`config.mk`:
```
export PLATFORM = asap7
export DESIGN_NAME = alu_negator
export DESIGN_NICKNAME = d
export VERILOG_FILES = /design/src/rtl/alu_negator.sv
export SDC_FILE = /design/constraint.sdc
export NUM_CORES = 1
export LEC_CHECK = 0
export BUFFER_PORTS_ARGS = -buffer_cell BUFx2_ASAP7_75t_R
export CAP_MARGIN = 40
export CELL_PAD_IN_SITES_DETAIL_PLACEMENT = 1
export CELL_PAD_IN_SITES_GLOBAL_PLACEMENT = 1
export CORE_AREA = 1 1 5.1 5.3
export CORNER = BC
export DETAILED_ROUTE_END_ITERATION = 8
export DIE_AREA = 0 0 6.1 6.3
export GPL_TIMING_DRIVEN = 0
export PLACE_DENSITY_LB_ADDON = 0.1
export SYNTH_ARGS = -nofsm -noshare
export SYNTH_HDL_FRONTEND = slang
export SYNTH_SLANG_ARGS = --single-unit
```
`constraint.sdc`:
```
# times in ps, capacitances in fF
create_clock -name clk -period 87 [get_ports clk]
set_input_delay 4.35 -clock clk [delete_from_list [all_inputs] [get_ports clk]]
set_output_delay 4.35 -clock clk [all_outputs]
set_load 5 [all_outputs]
```
`src/rtl/alu_negator.sv`:
```
// rtl/alu_negator.sv - registered two's-complement negation unit with overflow and zero flags
//
// Purpose:
//   Computes r = -a (invert then increment, carry-out dropped) and registers
//   the result one cycle after in_valid. The most-negative operand either
//   wraps to itself or clamps to +MAX depending on SATURATE; ovf flags it
//   in both cases. zero reflects the registered r.
//
// Ports:
//   clk        in   1  rising-edge clock
//   rst_n      in   1  asynchronous active-low reset
//   in_valid   in   1  operand a is valid this cycle
//   a          in   L  signed operand
//   out_valid  out  1  r/ovf/zero carry a new result this cycle
//   r          out  L  signed result, -a
//   ovf        out  1  operand was the most-negative value
//   zero       out  1  r == 0

module alu_negator #(
  parameter int unsigned L        = 4,
  parameter bit          SATURATE = 1'b0
) (
  input  logic         clk,
  input  logic         rst_n,
  input  logic         in_valid,
  input  logic [L-1:0] a,
  output logic         out_valid,
  output logic [L-1:0] r,
  output logic         ovf,
  output logic         zero
);

  localparam logic [L-1:0] MIN_VAL = {1'b1, {(L-1){1'b0}}};
  localparam logic [L-1:0] MAX_VAL = {1'b0, {(L-1){1'b1}}};
  localparam logic [L-1:0] ONE     = {{(L-1){1'b0}}, 1'b1};

  logic [L-1:0] neg;
  logic         is_min;

  logic         out_valid_d, out_valid_q;
  logic [L-1:0] r_d, r_q;
  logic         ovf_d, ovf_q;
  logic         zero_d, zero_q;

  always_comb begin
    neg    = ~a + ONE;
    is_min = (a == MIN_VAL);

    // r/ovf/zero hold their last values when no operand arrives
    out_valid_d = in_valid;
    r_d         = r_q;
    ovf_d       = ovf_q;
    zero_d      = zero_q;

    if (in_valid) begin
      // neg of MIN is MIN itself, so the wrap case needs no special path
      r_d    = (is_min && SATURATE) ? MAX_VAL : neg;
      ovf_d  = is_min;
      zero_d = (r_d == '0);
    end
  end

  always_ff @(posedge clk or negedge rst_n) begin
    if (!rst_n) begin
      out_valid_q <= 1'b0;
      r_q         <= '0;
      ovf_q       <= 1'b0;
      zero_q      <= 1'b0;
    end else begin
      out_valid_q <= out_valid_d;
      r_q         <= r_d;
      ovf_q       <= ovf_d;
      zero_q      <= zero_d;
    end
  end

  assign out_valid = out_valid_q;
  assign r         = r_q;
  assign ovf       = ovf_q;
  assign zero      = zero_q;

endmodule

```
## After elaboration in Yosys (flattened, before gate mapping)

Index checks and enable logic that the tools add are counted.

- Bits in registers: 7
- Bits in latches: 0
- Bits in writable memories: 0
- ROM bits: 0
- Bits of input ports: 7
- Output and inout bits: 7
- Word-level logic and storage cells: 8
- Memories kept: 0

- Add/subtract/negate cells: 1
- Multipliers: 0
- Div/mod/pow operators: 0
- $lt $le $gt $ge: 0
- Eq/ne operators: 1
- Shift-type cells: 0
- Mux-type cells: 0
- Bitwise operators: 1
- Reductions and logical operators: 1

Operators with widths:

| kind | count |
|---|---|
| $add 4x1->4 const B | 1 |
| $eq 4x4->1 const B | 1 |
| $logic_not 4->1 | 1 |
| $not 4->4 | 1 |

## Longest topological paths before layout

Gate-level depths: netlist (run 1).

- Depth in word-level cells: 3
- Gate-level depth with buffers: 4
- Depth with buffers taken out: 3

## Worst setup path before layout (run 1)

OpenSTA, ideal clock, no wires.

- Kind: register to register
- From: register r[1] (netlist name)
- To: register r_q[1] (netlist: r[1])
- Setup time: 14.7 ps
- Arrival: 76.9 ps
- Required time: 72.3 ps
- Path slack: -4.6 ps
- Stages on the path, launching flop included: 3
- Path buffers: 0
- Clock period less this slack: 91.6 ps
- Path through: DFFASRHQNx1 -> INVx1 -> OA21x2

RTL lines:

| item | line | text |
|---|---|---|
| end signal: assignment | 71 | `r_q <= r_d;` |
| end: declaration | 41 | `logic [L-1:0] r_d, r_q;` |

## Final worst setup path (run 1)

- From: register ovf_q (netlist: ovf)
- To: output port ovf

RTL lines:

| item | line | text |
|---|---|---|
| start: declaration | 42 | `logic ovf_d, ovf_q;` |
| start signal: assignment | 72 | `ovf_q <= ovf_d;` |
| end: declaration | 29 | `output logic ovf,` |

No word-level cell between the ends.

==> reports/summary.txt, run 1 <==
RSZ-0062 raised after global routing -> yes
Core Area -> 16.4 um^2
Place WS -> -18.0 ps
clk sinks -> 7
All-Layer GR Usage -> 3.89%
final setup margin -> -14.3 ps
Int Pwr -> 212 uW
clock transition at the registers of the reported paths -> 12 ps
Critical Path End Type -> primary output
worst-path fanout max -> 2
Fin. Hold Viols -> 0
Rel. slew slack -> 89.2%
std cell rows -> 15
# fillers -> 129
cell taking the most area after synthesis -> DFFASRHQNx1
drt initial violations -> 7
CP startpoint kind -> register
IO Pins -> 14
r2r endpoint -> r[3]
f_max -> 9.87 GHz
gpl congestion -> 0.457
Critical R2R Launch -> r[3]
DR pass1 iterations -> 3
status -> finished, violations left
Clock Tree Buf Depth -> 2
largest net degree at the start of global routing -> 11
Hold Crit Depth -> 3
Starting Density -> 29.4%
vias in the first global route -> 435
Clock Skew -> 0 ps
routed length per instance -> 1.10 um
port bufs -> 13
max-cap violation count -> 0
Tmin final -> 101 ps
DP HPWL -> 79.9 um
Worst-Skew Late Latency -> 27 ps
first-pass GRT wire length -> 179 um
Layout Nets -> 75
Clock Root Buffer -> BUFx2
die width -> 6.10 um
most common cell after layout, fill and taps aside -> BUFx2
GRT Residual Overflow -> 0
actual slew at the worst max-slew pin -> 34.7 ps
crit path DAT -> 97 ps
Cell Area, Synth -> 4.83 um^2
type of the worst setup path -> reg -> out
crit-path cells -> INVx1, BUFx3
Leak -> 3.96 nW
H-tree levels -> 1
Switching Share -> 32.1%
register area -> 2.65 um^2
most frequent cells in the layout -> BUFx2 (18), BUFx3 (10), INVx1 (7), DFFASRHQNx1 (7), TIEHIx1 (7)
post-route ant nets -> 0
final core utilization -> 50.2%
DR vias -> 410
diode count -> 0
WHS Endpoint -> ovf
Seq pwr share -> 34.2%
area grow syn2layout -> 70.7%
PwrDens -> 37900 nW/um^2
die area -> 38.4 um^2
Slew Viols, Final -> 0
Reg2Reg Setup Slack -> -5 ps
Synth top area share -> 55.0%
Synth cell types -> 17
proportion of layout cells with a drive suffix above 1 -> 53.7%
Syn Inst Count -> 33
Clock Power Share -> 34.3%
Seq cells post-synth -> 7
synth top area cells -> DFFASRHQNx1 (55%), INVx1 (7.3%), OAI21x1 (4.8%)
failing checks -> setup timing
DRC Markers -> 0
syn_area_per_cell -> 0.146 um^2
worst vdd ir -> 0.00721 V
Num CTS Buffers -> 3
final setup fails -> 9
TritonCTS clock tree -> done
CP required -> 83 ps
slowest CP cell -> DFFASRHQNx1
Worst Hold Class -> in -> reg
area of the multi-input gates -> 1.71 um^2
fin cells -> 97
slowest stage delay, CP -> 43 ps
power after layout -> 312 uW
DIE HEIGHT -> 6.30 um
combinational power share -> 31.5%
Cells after DPL -> 82
P_sw -> 100 uW
Syn. warnings -> 1
Vias/cell -> 4.23
WHS -> 1.10 ps
sequential share of the synthesized area -> 55.0%
Hold Crit Start -> a[2]
final WL -> 107 um
reg2reg path depth -> 3
fin crit share -> 116%
==> worst max-delay path by stage <==
stage / from / to / depth (start not counted)
after global routing: r[3] / r[3] / 2
after detailed placement: a[0] / r[3] / 4
after global placement: a[0] / r[3] / 4
final: ovf / ovf / 2
after CTS: r[3] / r[3] / 2
after floorplan: r[0] / r[0] / 2
==> worst max-delay path: cells and delay by family, from the launching register on <==
kind / cells / cell delay, ps
buffers and inverters: 2 / 26
DFF: 1 / 43
==> metal layers <==
| metal | track usage (%) | routed length, um |
|---|---|---|
| M2 | 6.51 | 34 |
| M3 | 7.16 | 51 |
| M4 | 2.75 | 10 |
| M5 | 2.94 | 10 |
| M6 | 0 | 0 |
| M7 | 0 | 0 |
==> power by group through the flow <==
stage / clock, mW / combinational [mW] / sequential, mW
global placement: 0 / 0.0752 / 0.109
detailed placement: 0 / 0.0763 / 0.110
floorplan: 0 / 0.0508 / 0.109
global route: 0.114 / 0.102 / 0.107
finish: 0.107 / 0.0983 / 0.107
CTS: 0.108 / 0.0980 / 0.107
==> registers in the layout, summed over array words and instances, names as in the netlist <==
| signal | cells |
|---|---|
| ovf | 1 |
| out_valid | 1 |
| r | 4 |
| zero | 1 |
==> timing repair <==
action	in CTS	in global routing
resized for setup	9	0
endpoints found under the hold margin	10	1
hold buffers	6	1
endpoints found under the setup margin	7	9
setup buffers	4	0
==> cells in the mapped netlist <==
cell type    n
INVx1        8
OA21x2       1
OR3x2        1
NAND2x1      2
BUFx2        1
DFFASRHQNx1  7
OAI21x1      2
OAI22x1      1
AND3x1       1
XOR2x2       1
AO21x2       1
AND2x2       1
TIEHIx1      1
OR3x1        1
XNOR2x2      1
AO21x1       2
NOR2x1       1
==> cell type report <==
class	instances	area share (%)
tie cells	7	3.72
repair buffers	24	23.9
flip-flops and latches	7	32.2
clock buffers	4	3.54
plain buffers	1	0.885
inverters	8	4.42
multi-input cells	16	20.7
well taps	30	10.6
==> per-stage QoR <==
stage,area [um^2],TNS (ps)
after floorplan,5.10,0
after global placement,6.93,-36.2
after global routing,8.24,-125
final,8.24,-93.7
after CTS,8.16,-98.4
after detailed placement,6.93,-43.6
==> cell families (layout without fill, tap and decap cells) <==
| kind of cell | Yosys count | count (layout) | synth area share (%) |
|---|---|---|---|
| xor+xnor | 2 | 2 | 6.65 |
| other cells | 1 | 7 | 0.906 |
| compound gates | 7 | 7 | 15.7 |
| flops | 7 | 7 | 55.0 |
| simple gates | 7 | 7 | 13.0 |
| buf+inv | 9 | 37 | 8.76 |
(Power assumes the default switching activity.)
==> run 2, diff against run 1 <==
--- a/config.mk
+++ b/config.mk
@@ -5,6 +5,7 @@
 export SDC_FILE = /design/constraint.sdc
 export NUM_CORES = 1
 export LEC_CHECK = 0
+export ABC_AREA = 1
 export BUFFER_PORTS_ARGS = -buffer_cell BUFx2_ASAP7_75t_R
 export CAP_MARGIN = 40
 export CELL_PAD_IN_SITES_DETAIL_PLACEMENT = 1
==> reports/summary.txt, run 2 <==
status -> finished, violations left (unchanged)
failing checks -> setup timing (unchanged)
DR pass1 iterations -> 2 (was 3)
WHS Endpoint -> out_valid (was ovf)
DIE HEIGHT -> 6.30 um (unchanged)
All-Layer GR Usage -> 3.87% (was 3.89%)
synth top area cells -> DFFASRHQNx1 (50%), NOR2x1 (10%), AOI21x1 (6.6%) (was DFFASRHQNx1 (55%), INVx1 (7.3%), OAI21x1 (4.8%))
TritonCTS clock tree -> done (unchanged)
final setup margin -> -13.9 ps (was -14.3 ps)
Syn Inst Count -> 36 (was 33)
IO Pins -> 14 (unchanged)
CP Launch Point -> r[0] (was ovf)
type of the worst setup path -> reg -> out (unchanged)
Worst-Skew Late Latency -> 27 ps (about the same)
Hold Crit Depth -> 3 (unchanged)
Layout Nets -> 80 (was 75)
clock transition at the registers of the reported paths -> 11 ps (was 12 ps)
area of the multi-input gates -> 2.04 um^2 (was 1.71 um^2)
final setup fails -> 12 (was 9)
Worst Hold Class -> in -> reg (unchanged)
actual slew at the worst max-slew pin -> 23.7 ps (was 34.7 ps)
top cells by count, synth -> INVx1 (8), DFFASRHQNx1 (7), NOR2x1 (6) (was INVx1 (8), DFFASRHQNx1 (7), AO21x1 (2), NAND2x1 (2), OAI21x1 (2))
P_sw -> 111 uW (was 100 uW)
dpl cell area -> 7.42 um^2 (was 6.93 um^2)
proportion of layout cells with a drive suffix above 1 -> 58.3% (was 53.7%)
fin cells -> 102 (was 97)
final WL -> 97 um (was 107 um)
post-route ant nets -> 0 (unchanged)
syn_area_per_cell -> 0.146 um^2 (about the same)
Seq pwr share -> 33.3% (was 34.2%)
Cells after DPL -> 85 (was 82)
TNS Setup -> -101 ps (was -93.7 ps)
sequential share of the synthesized area -> 50.4% (was 55.0%)
area grow syn2layout -> 74.5% (was 70.7%)
worst vdd ir -> 0.00887 V (was 0.00721 V)
Syn. warnings -> 1 (unchanged)
Leak -> 4.47 nW (was 3.96 nW)
Clock Power Share -> 30.9% (was 34.3%)
port bufs -> 13 (unchanged)
Vias/cell -> 4.02 (was 4.23)
worst-path fanout max -> 2 (unchanged)
Starting Density -> 32.1% (was 29.4%)
Int Pwr -> 229 uW (was 212 uW)
Design Area, Final -> 9.19 um^2 (was 8.24 um^2)
Place WS -> 5.54 ps (was -18.0 ps)
r2r endpoint -> r[3] (unchanged)
Seq cells post-synth -> 7 (unchanged)
fraction of registers with async set/reset -> 100% (unchanged)
prevailing post-synth register cell -> DFFASRHQNx1 (unchanged)
Critical Path End Type -> primary output (unchanged)
die width -> 6.10 um (unchanged)
Tmin final -> 101 ps (about the same)
Synth cell types -> 15 (was 17)
most frequent cells in the layout -> BUFx2 (18), DFFASRHQNx1 (7), TIEHIx1 (7), BUFx3 (7), BUFx6f (6) (was BUFx2 (18), BUFx3 (10), INVx1 (7), DFFASRHQNx1 (7), TIEHIx1 (7))
Hold Crit Start -> in_valid (was a[2])
max reg flops -> 4 (unchanged)
Core Area -> 16.4 um^2 (unchanged)
largest net degree at the start of global routing -> 10 (was 11)
gpl congestion -> 0.493 (was 0.457)
Slew Viols, Final -> 0 (unchanged)
Clock Skew -> 0 ps (unchanged)
Num CTS Buffers -> 3 (unchanged)
diode count -> 0 (unchanged)
max-cap violation count -> 0 (unchanged)
f_max -> 9.91 GHz (was 9.87 GHz)
Fin. Hold Viols -> 0 (unchanged)
Switching Share -> 32.6% (was 32.1%)
std cell rows -> 15 (unchanged)
H-tree levels -> 1 (unchanged)
first-pass GRT wire length -> 180 um (was 179 um)
Cell Area, Synth -> 5.26 um^2 (was 4.83 um^2)
DRC Markers -> 0 (unchanged)
CP required -> 83 ps (about the same)
combinational power share -> 35.8% (was 31.5%)
fin crit share -> 116% (about the same)
WHS -> 2.13 ps (was 1.10 ps)
Synth top area share -> 50.4% (was 55.0%)
Clock Root Buffer -> BUFx2 (unchanged)
# fillers -> 127 (was 129)
reg2reg path depth -> 4 (was 3)
Clock Tree Buf Depth -> 2 (unchanged)
Critical R2R Launch -> r[3] (unchanged)
routed length per instance -> 0.951 um (was 1.10 um)
die area -> 38.4 um^2 (unchanged)
RSZ-0062 raised after global routing -> yes (unchanged)
drt initial violations -> 12 (was 7)
clk sinks -> 7 (unchanged)
cell taking the most area after synthesis -> DFFASRHQNx1 (unchanged)
DR vias -> 410 (unchanged)
Rel. slew slack -> 92.6% (was 89.2%)
DP HPWL -> 71.7 um (was 79.9 um)
Reg2Reg Setup Slack -> -8 ps (was -5 ps)
PwrDens -> 36900 nW/um^2 (was 37900 nW/um^2)
crit path DAT -> 97 ps (about the same)
GRT Residual Overflow -> 0 (unchanged)
CP startpoint kind -> register (unchanged)
most common cell in the netlist -> INVx1 (unchanged)
most common cell after layout, fill and taps aside -> BUFx2 (unchanged)
register area -> 2.65 um^2 (unchanged)
vias in the first global route -> 457 (was 435)
==> run 2: cell types whose count changed in the layout (fill, tap and decap cells not counted), moves of 2 or more <==
cell / delta
INVx1: -4
AOI21x1: +3
BUFx6f: +5
NOR2x1: +4
NAND2x1: -2
NOR2x2: +2
BUFx3: -3
INVx2: +4
==> run 2: per-stage QoR <==
stage | utilization, % | power [mW]
floorplan | - | 0.172
global placement | 45.2 | 0.200
detailed placement | 45.2 | 0.200
CTS | 55.6 | 0.341
global route | 56.0 | 0.353
finish | 56.0 | 0.339
==> run 2: how the worst max path moves through the flow <==
stage / endpoint
2_1_floorplan: r[2]
3_3_place_gp: r[3]
3_5_place_dp: r[3]
4_1_cts: r[0]
5_1_grt: r[0]
6_report: r[0]
==> run 2: metal layers <==
layer | routed length, um | global-route usage [%] | up-vias
M6 | 0 | 0 | 0
M7 | 0 | 0 | -
M4 | 11 | 2.87 | 9
M3 | 44 | 6.51 | 16
M2 | 35 | 7.65 | 215
M1 | - | - | 170
M5 | 6 | 2.39 | 0
==> run 2: kinds of logic after synthesis <==
group	synth area share (%)
simple gates	17.5
buf+inv	11.1
flops	50.4
other cells	0.831
compound gates	16.9
xor+xnor	3.32
==> run 2: final cells by class <==
cell class	count	share of cell area, %
Tap cell	30	9.52
Inverter	9	5.56
Tie cell	7	3.33
Sequential cell	7	28.9
Multi-Input combinational cell	18	22.2
Timing Repair Buffer	26	25.7
Buffer	1	1.59
Clock buffer	4	3.17
==> run 2: what timing repair did <==
item / CTS / global route
setup buffers: 5 / 0
hold endpoints to repair: 13 / 0
hold buffers: 8 / 0
resized for setup: 17 / 1
setup endpoints to repair: 7 / 12
==> run 2: worst max-delay path: stages, from the launching register on <==
cell and delay [ps]:
DFFASRHQNx1 43, INVx1 9, BUFx3 17
==> run 2: power groups by stage <==
stage	combinational [mW]	clock, mW	sequential [mW]
global route	0.127	0.113	0.113
finish	0.122	0.105	0.113
detailed placement	0.0848	0	0.115
floorplan	0.0573	0	0.115
global placement	0.0848	0	0.115
CTS	0.121	0.107	0.113
==> run 3, diff against run 2 <==
==> constraint.sdc (replaced) <==
# times in ps, capacitances in fF
create_clock -name clk -period 87 [get_ports clk]
set_input_delay 8.7 -clock clk [delete_from_list [all_inputs] [get_ports clk]]
set_output_delay 8.7 -clock clk [all_outputs]
set_load 5 [all_outputs]
==> reports/summary.txt, run 3 (same netlist as run 2, synthesis figures left out) <==
Critical R2R Launch -> r[3] (unchanged)
clk sinks -> 7 (unchanged)
fin cells -> 100 (was 102)
std cell rows -> 15 (unchanged)
CP startpoint kind -> register (unchanged)
gpl congestion -> 0.493 (unchanged)
routed length per instance -> 0.930 um (was 0.951 um)
slowest stage delay, CP -> 42 ps (was 43 ps)
port bufs -> 13 (unchanged)
Num CTS Buffers -> 3 (unchanged)
Core Area -> 16.4 um^2 (unchanged)
final WL -> 93 um (was 97 um)
type of the worst setup path -> reg -> out (unchanged)
Clock Power Share -> 31.2% (was 30.9%)
Slew Viols, Final -> 0 (unchanged)
Clock Skew -> 0 ps (unchanged)
slowest CP cell -> DFFASRHQNx1 (unchanged)
IO Pins -> 14 (unchanged)
final setup fails -> 12 (unchanged)
Leak -> 4.38 nW (was 4.47 nW)
vias in the first global route -> 448 (was 457)
crit path DAT -> 96 ps (was 97 ps)
failing checks -> setup timing (unchanged)
routed wl M3 -> 42 um (was 44 um)
Worst Hold Class -> in -> async (was in -> reg)
combinational power share -> 35.4% (was 35.8%)
H-tree levels -> 1 (unchanged)
final setup margin -> -18.0 ps (was -13.9 ps)
DIE HEIGHT -> 6.30 um (unchanged)
CP delay by family, top -> flip-flops (unchanged)
post-route ant nets -> 0 (unchanged)
proportion of layout cells with a drive suffix above 1 -> 57.1% (was 58.3%)
worst-path fanout max -> 2 (unchanged)
WL M4 -> 11 um (unchanged)
Worst Path Buf+Inv -> 2 (unchanged)
TritonCTS clock tree -> done (unchanged)
DR pass1 iterations -> 1 (was 2)
DP HPWL -> 71.7 um (unchanged)
CP required -> 78 ps (was 83 ps)
first-pass GRT wire length -> 173 um (was 180 um)
final core utilization -> 55.1% (was 56.0%)
Starting Density -> 32.1% (unchanged)
Vias/cell -> 4.14 (was 4.02)
die area -> 38.4 um^2 (unchanged)
Fin. Hold Viols -> 0 (unchanged)
drt initial violations -> 0 (was 12)
DRC Markers -> 0 (unchanged)
largest net degree at the start of global routing -> 10 (unchanged)
Rel. slew slack -> 92.6% (about the same)
CP Launch Point -> r[0] (unchanged)
most frequent cells in the layout -> BUFx2 (16), DFFASRHQNx1 (7), TIEHIx1 (7), BUFx3 (7), BUFx6f (6) (was BUFx2 (18), DFFASRHQNx1 (7), TIEHIx1 (7), BUFx3 (7), BUFx6f (6))
Switching Share -> 32.7% (was 32.6%)
status -> finished, violations left (unchanged)
Cells after DPL -> 85 (unchanged)
area grow syn2layout -> 71.8% (was 74.5%)
max-cap violation count -> 0 (unchanged)
GRT Residual Overflow -> 0 (unchanged)
PwrDens -> 37300 nW/um^2 (was 36900 nW/um^2)
Worst-Skew Late Latency -> 27 ps (about the same)
power after layout -> 338 uW (was 339 uW)
most common cell after layout, fill and taps aside -> BUFx2 (unchanged)
top routing layer in use -> M5 (unchanged)
max reg flops -> 4 (unchanged)
WHS -> 0.0303 ps (was 2.13 ps)
actual slew at the worst max-slew pin -> 23.8 ps (was 23.7 ps)
f_max -> 9.52 GHz (was 9.91 GHz)
diode count -> 0 (unchanged)
crit-path cells -> INVx1, BUFx3 (unchanged)
clock transition at the registers of the reported paths -> 11 ps (about the same)
Seq pwr share -> 33.4% (was 33.3%)
P_sw -> 110 uW (was 111 uW)
Place WS -> 3.58 ps (was 5.54 ps)
die width -> 6.10 um (unchanged)
RSZ-0062 raised after global routing -> yes (unchanged)
DR vias -> 414 (was 410)
Tmin final -> 105 ps (was 101 ps)
worst vdd ir -> 0.00897 V (was 0.00887 V)
Clock Root Buffer -> BUFx2 (unchanged)
All-Layer GR Usage -> 3.74% (was 3.87%)
Layout Nets -> 78 (was 80)
M2 wire length -> 32 um (was 35 um)
Critical Path End Type -> primary output (unchanged)
Int Pwr -> 227 uW (was 229 uW)
Clock Tree Buf Depth -> 2 (unchanged)
fin crit share -> 121% (was 116%)
-- run 3: layer usage --
| metal | GRT usage [%] | up-vias |
|---|---|---|
| M1 | - | 166 |
| M2 | 7.56 | 219 |
| M3 | 6.18 | 18 |
| M4 | 2.64 | 11 |
| M5 | 2.39 | 0 |
| M6 | 0 | 0 |
| M7 | 0 | - |
-- run 3: cell type report --
class                   count  area [um^2]
inverters                   9        0.510
plain buffers               1        0.146
multi-input cells          18         2.04
repair buffers             24         2.22
fillers                   126         7.36
well taps                  30        0.875
tie cells                   7        0.306
clock buffers               4        0.292
flip-flops and latches      7         2.65
-- run 3: power groups by stage --
stage               Sequential, mW  Clock (mW)  Combinational [mW]
global route                 0.113       0.113               0.125
CTS                          0.113       0.107               0.118
detailed placement           0.115           0              0.0848
global placement             0.115           0              0.0848
floorplan                    0.115           0              0.0573
finish                       0.113       0.105               0.119
-- run 3: per-stage QoR --
stage	TNS [ps]	instance area, um^2
6_report	-132	9.04
2_1_floorplan	-4.30	5.60
4_1_cts	-135	8.91
3_3_place_gp	0	7.42
5_1_grt	-172	9.04
3_5_place_dp	0	7.42
-- run 3: repair_timing --
| action | in CTS | in global routing |
|---|---|---|
| setup buffers | 5 | 0 |
| hold buffers | 5 | 1 |
| resized for setup | 17 | 1 |
| setup endpoints to repair | 7 | 12 |
| cloned | 0 | 0 |
| hold endpoints to repair | 9 | 1 |
-- run 3: worst paths after layout --
kind | to | slack, ps | cells after the start
max in group asynchronous | r[1] | 75 | 3
min in group clk | r[3] | 2 | 3
setup reg to reg | r[3] | -8 | 4
hold reg to reg | zero | 50 | 2
setup / recovery | r[0] | -18 | 2
hold / removal | r[3] | 0.03 | 3
-- run 3: worst register-to-register path: cells and delay by family (launching register included) --
| kind | cells | stage delay (ps) |
|---|---|---|
| and+or+nand+nor | 1 | 8 |
| AOI/OAI and AO/OA | 1 | 10 |
| DFF | 1 | 42 |
| buffers and inverters | 2 | 23 |
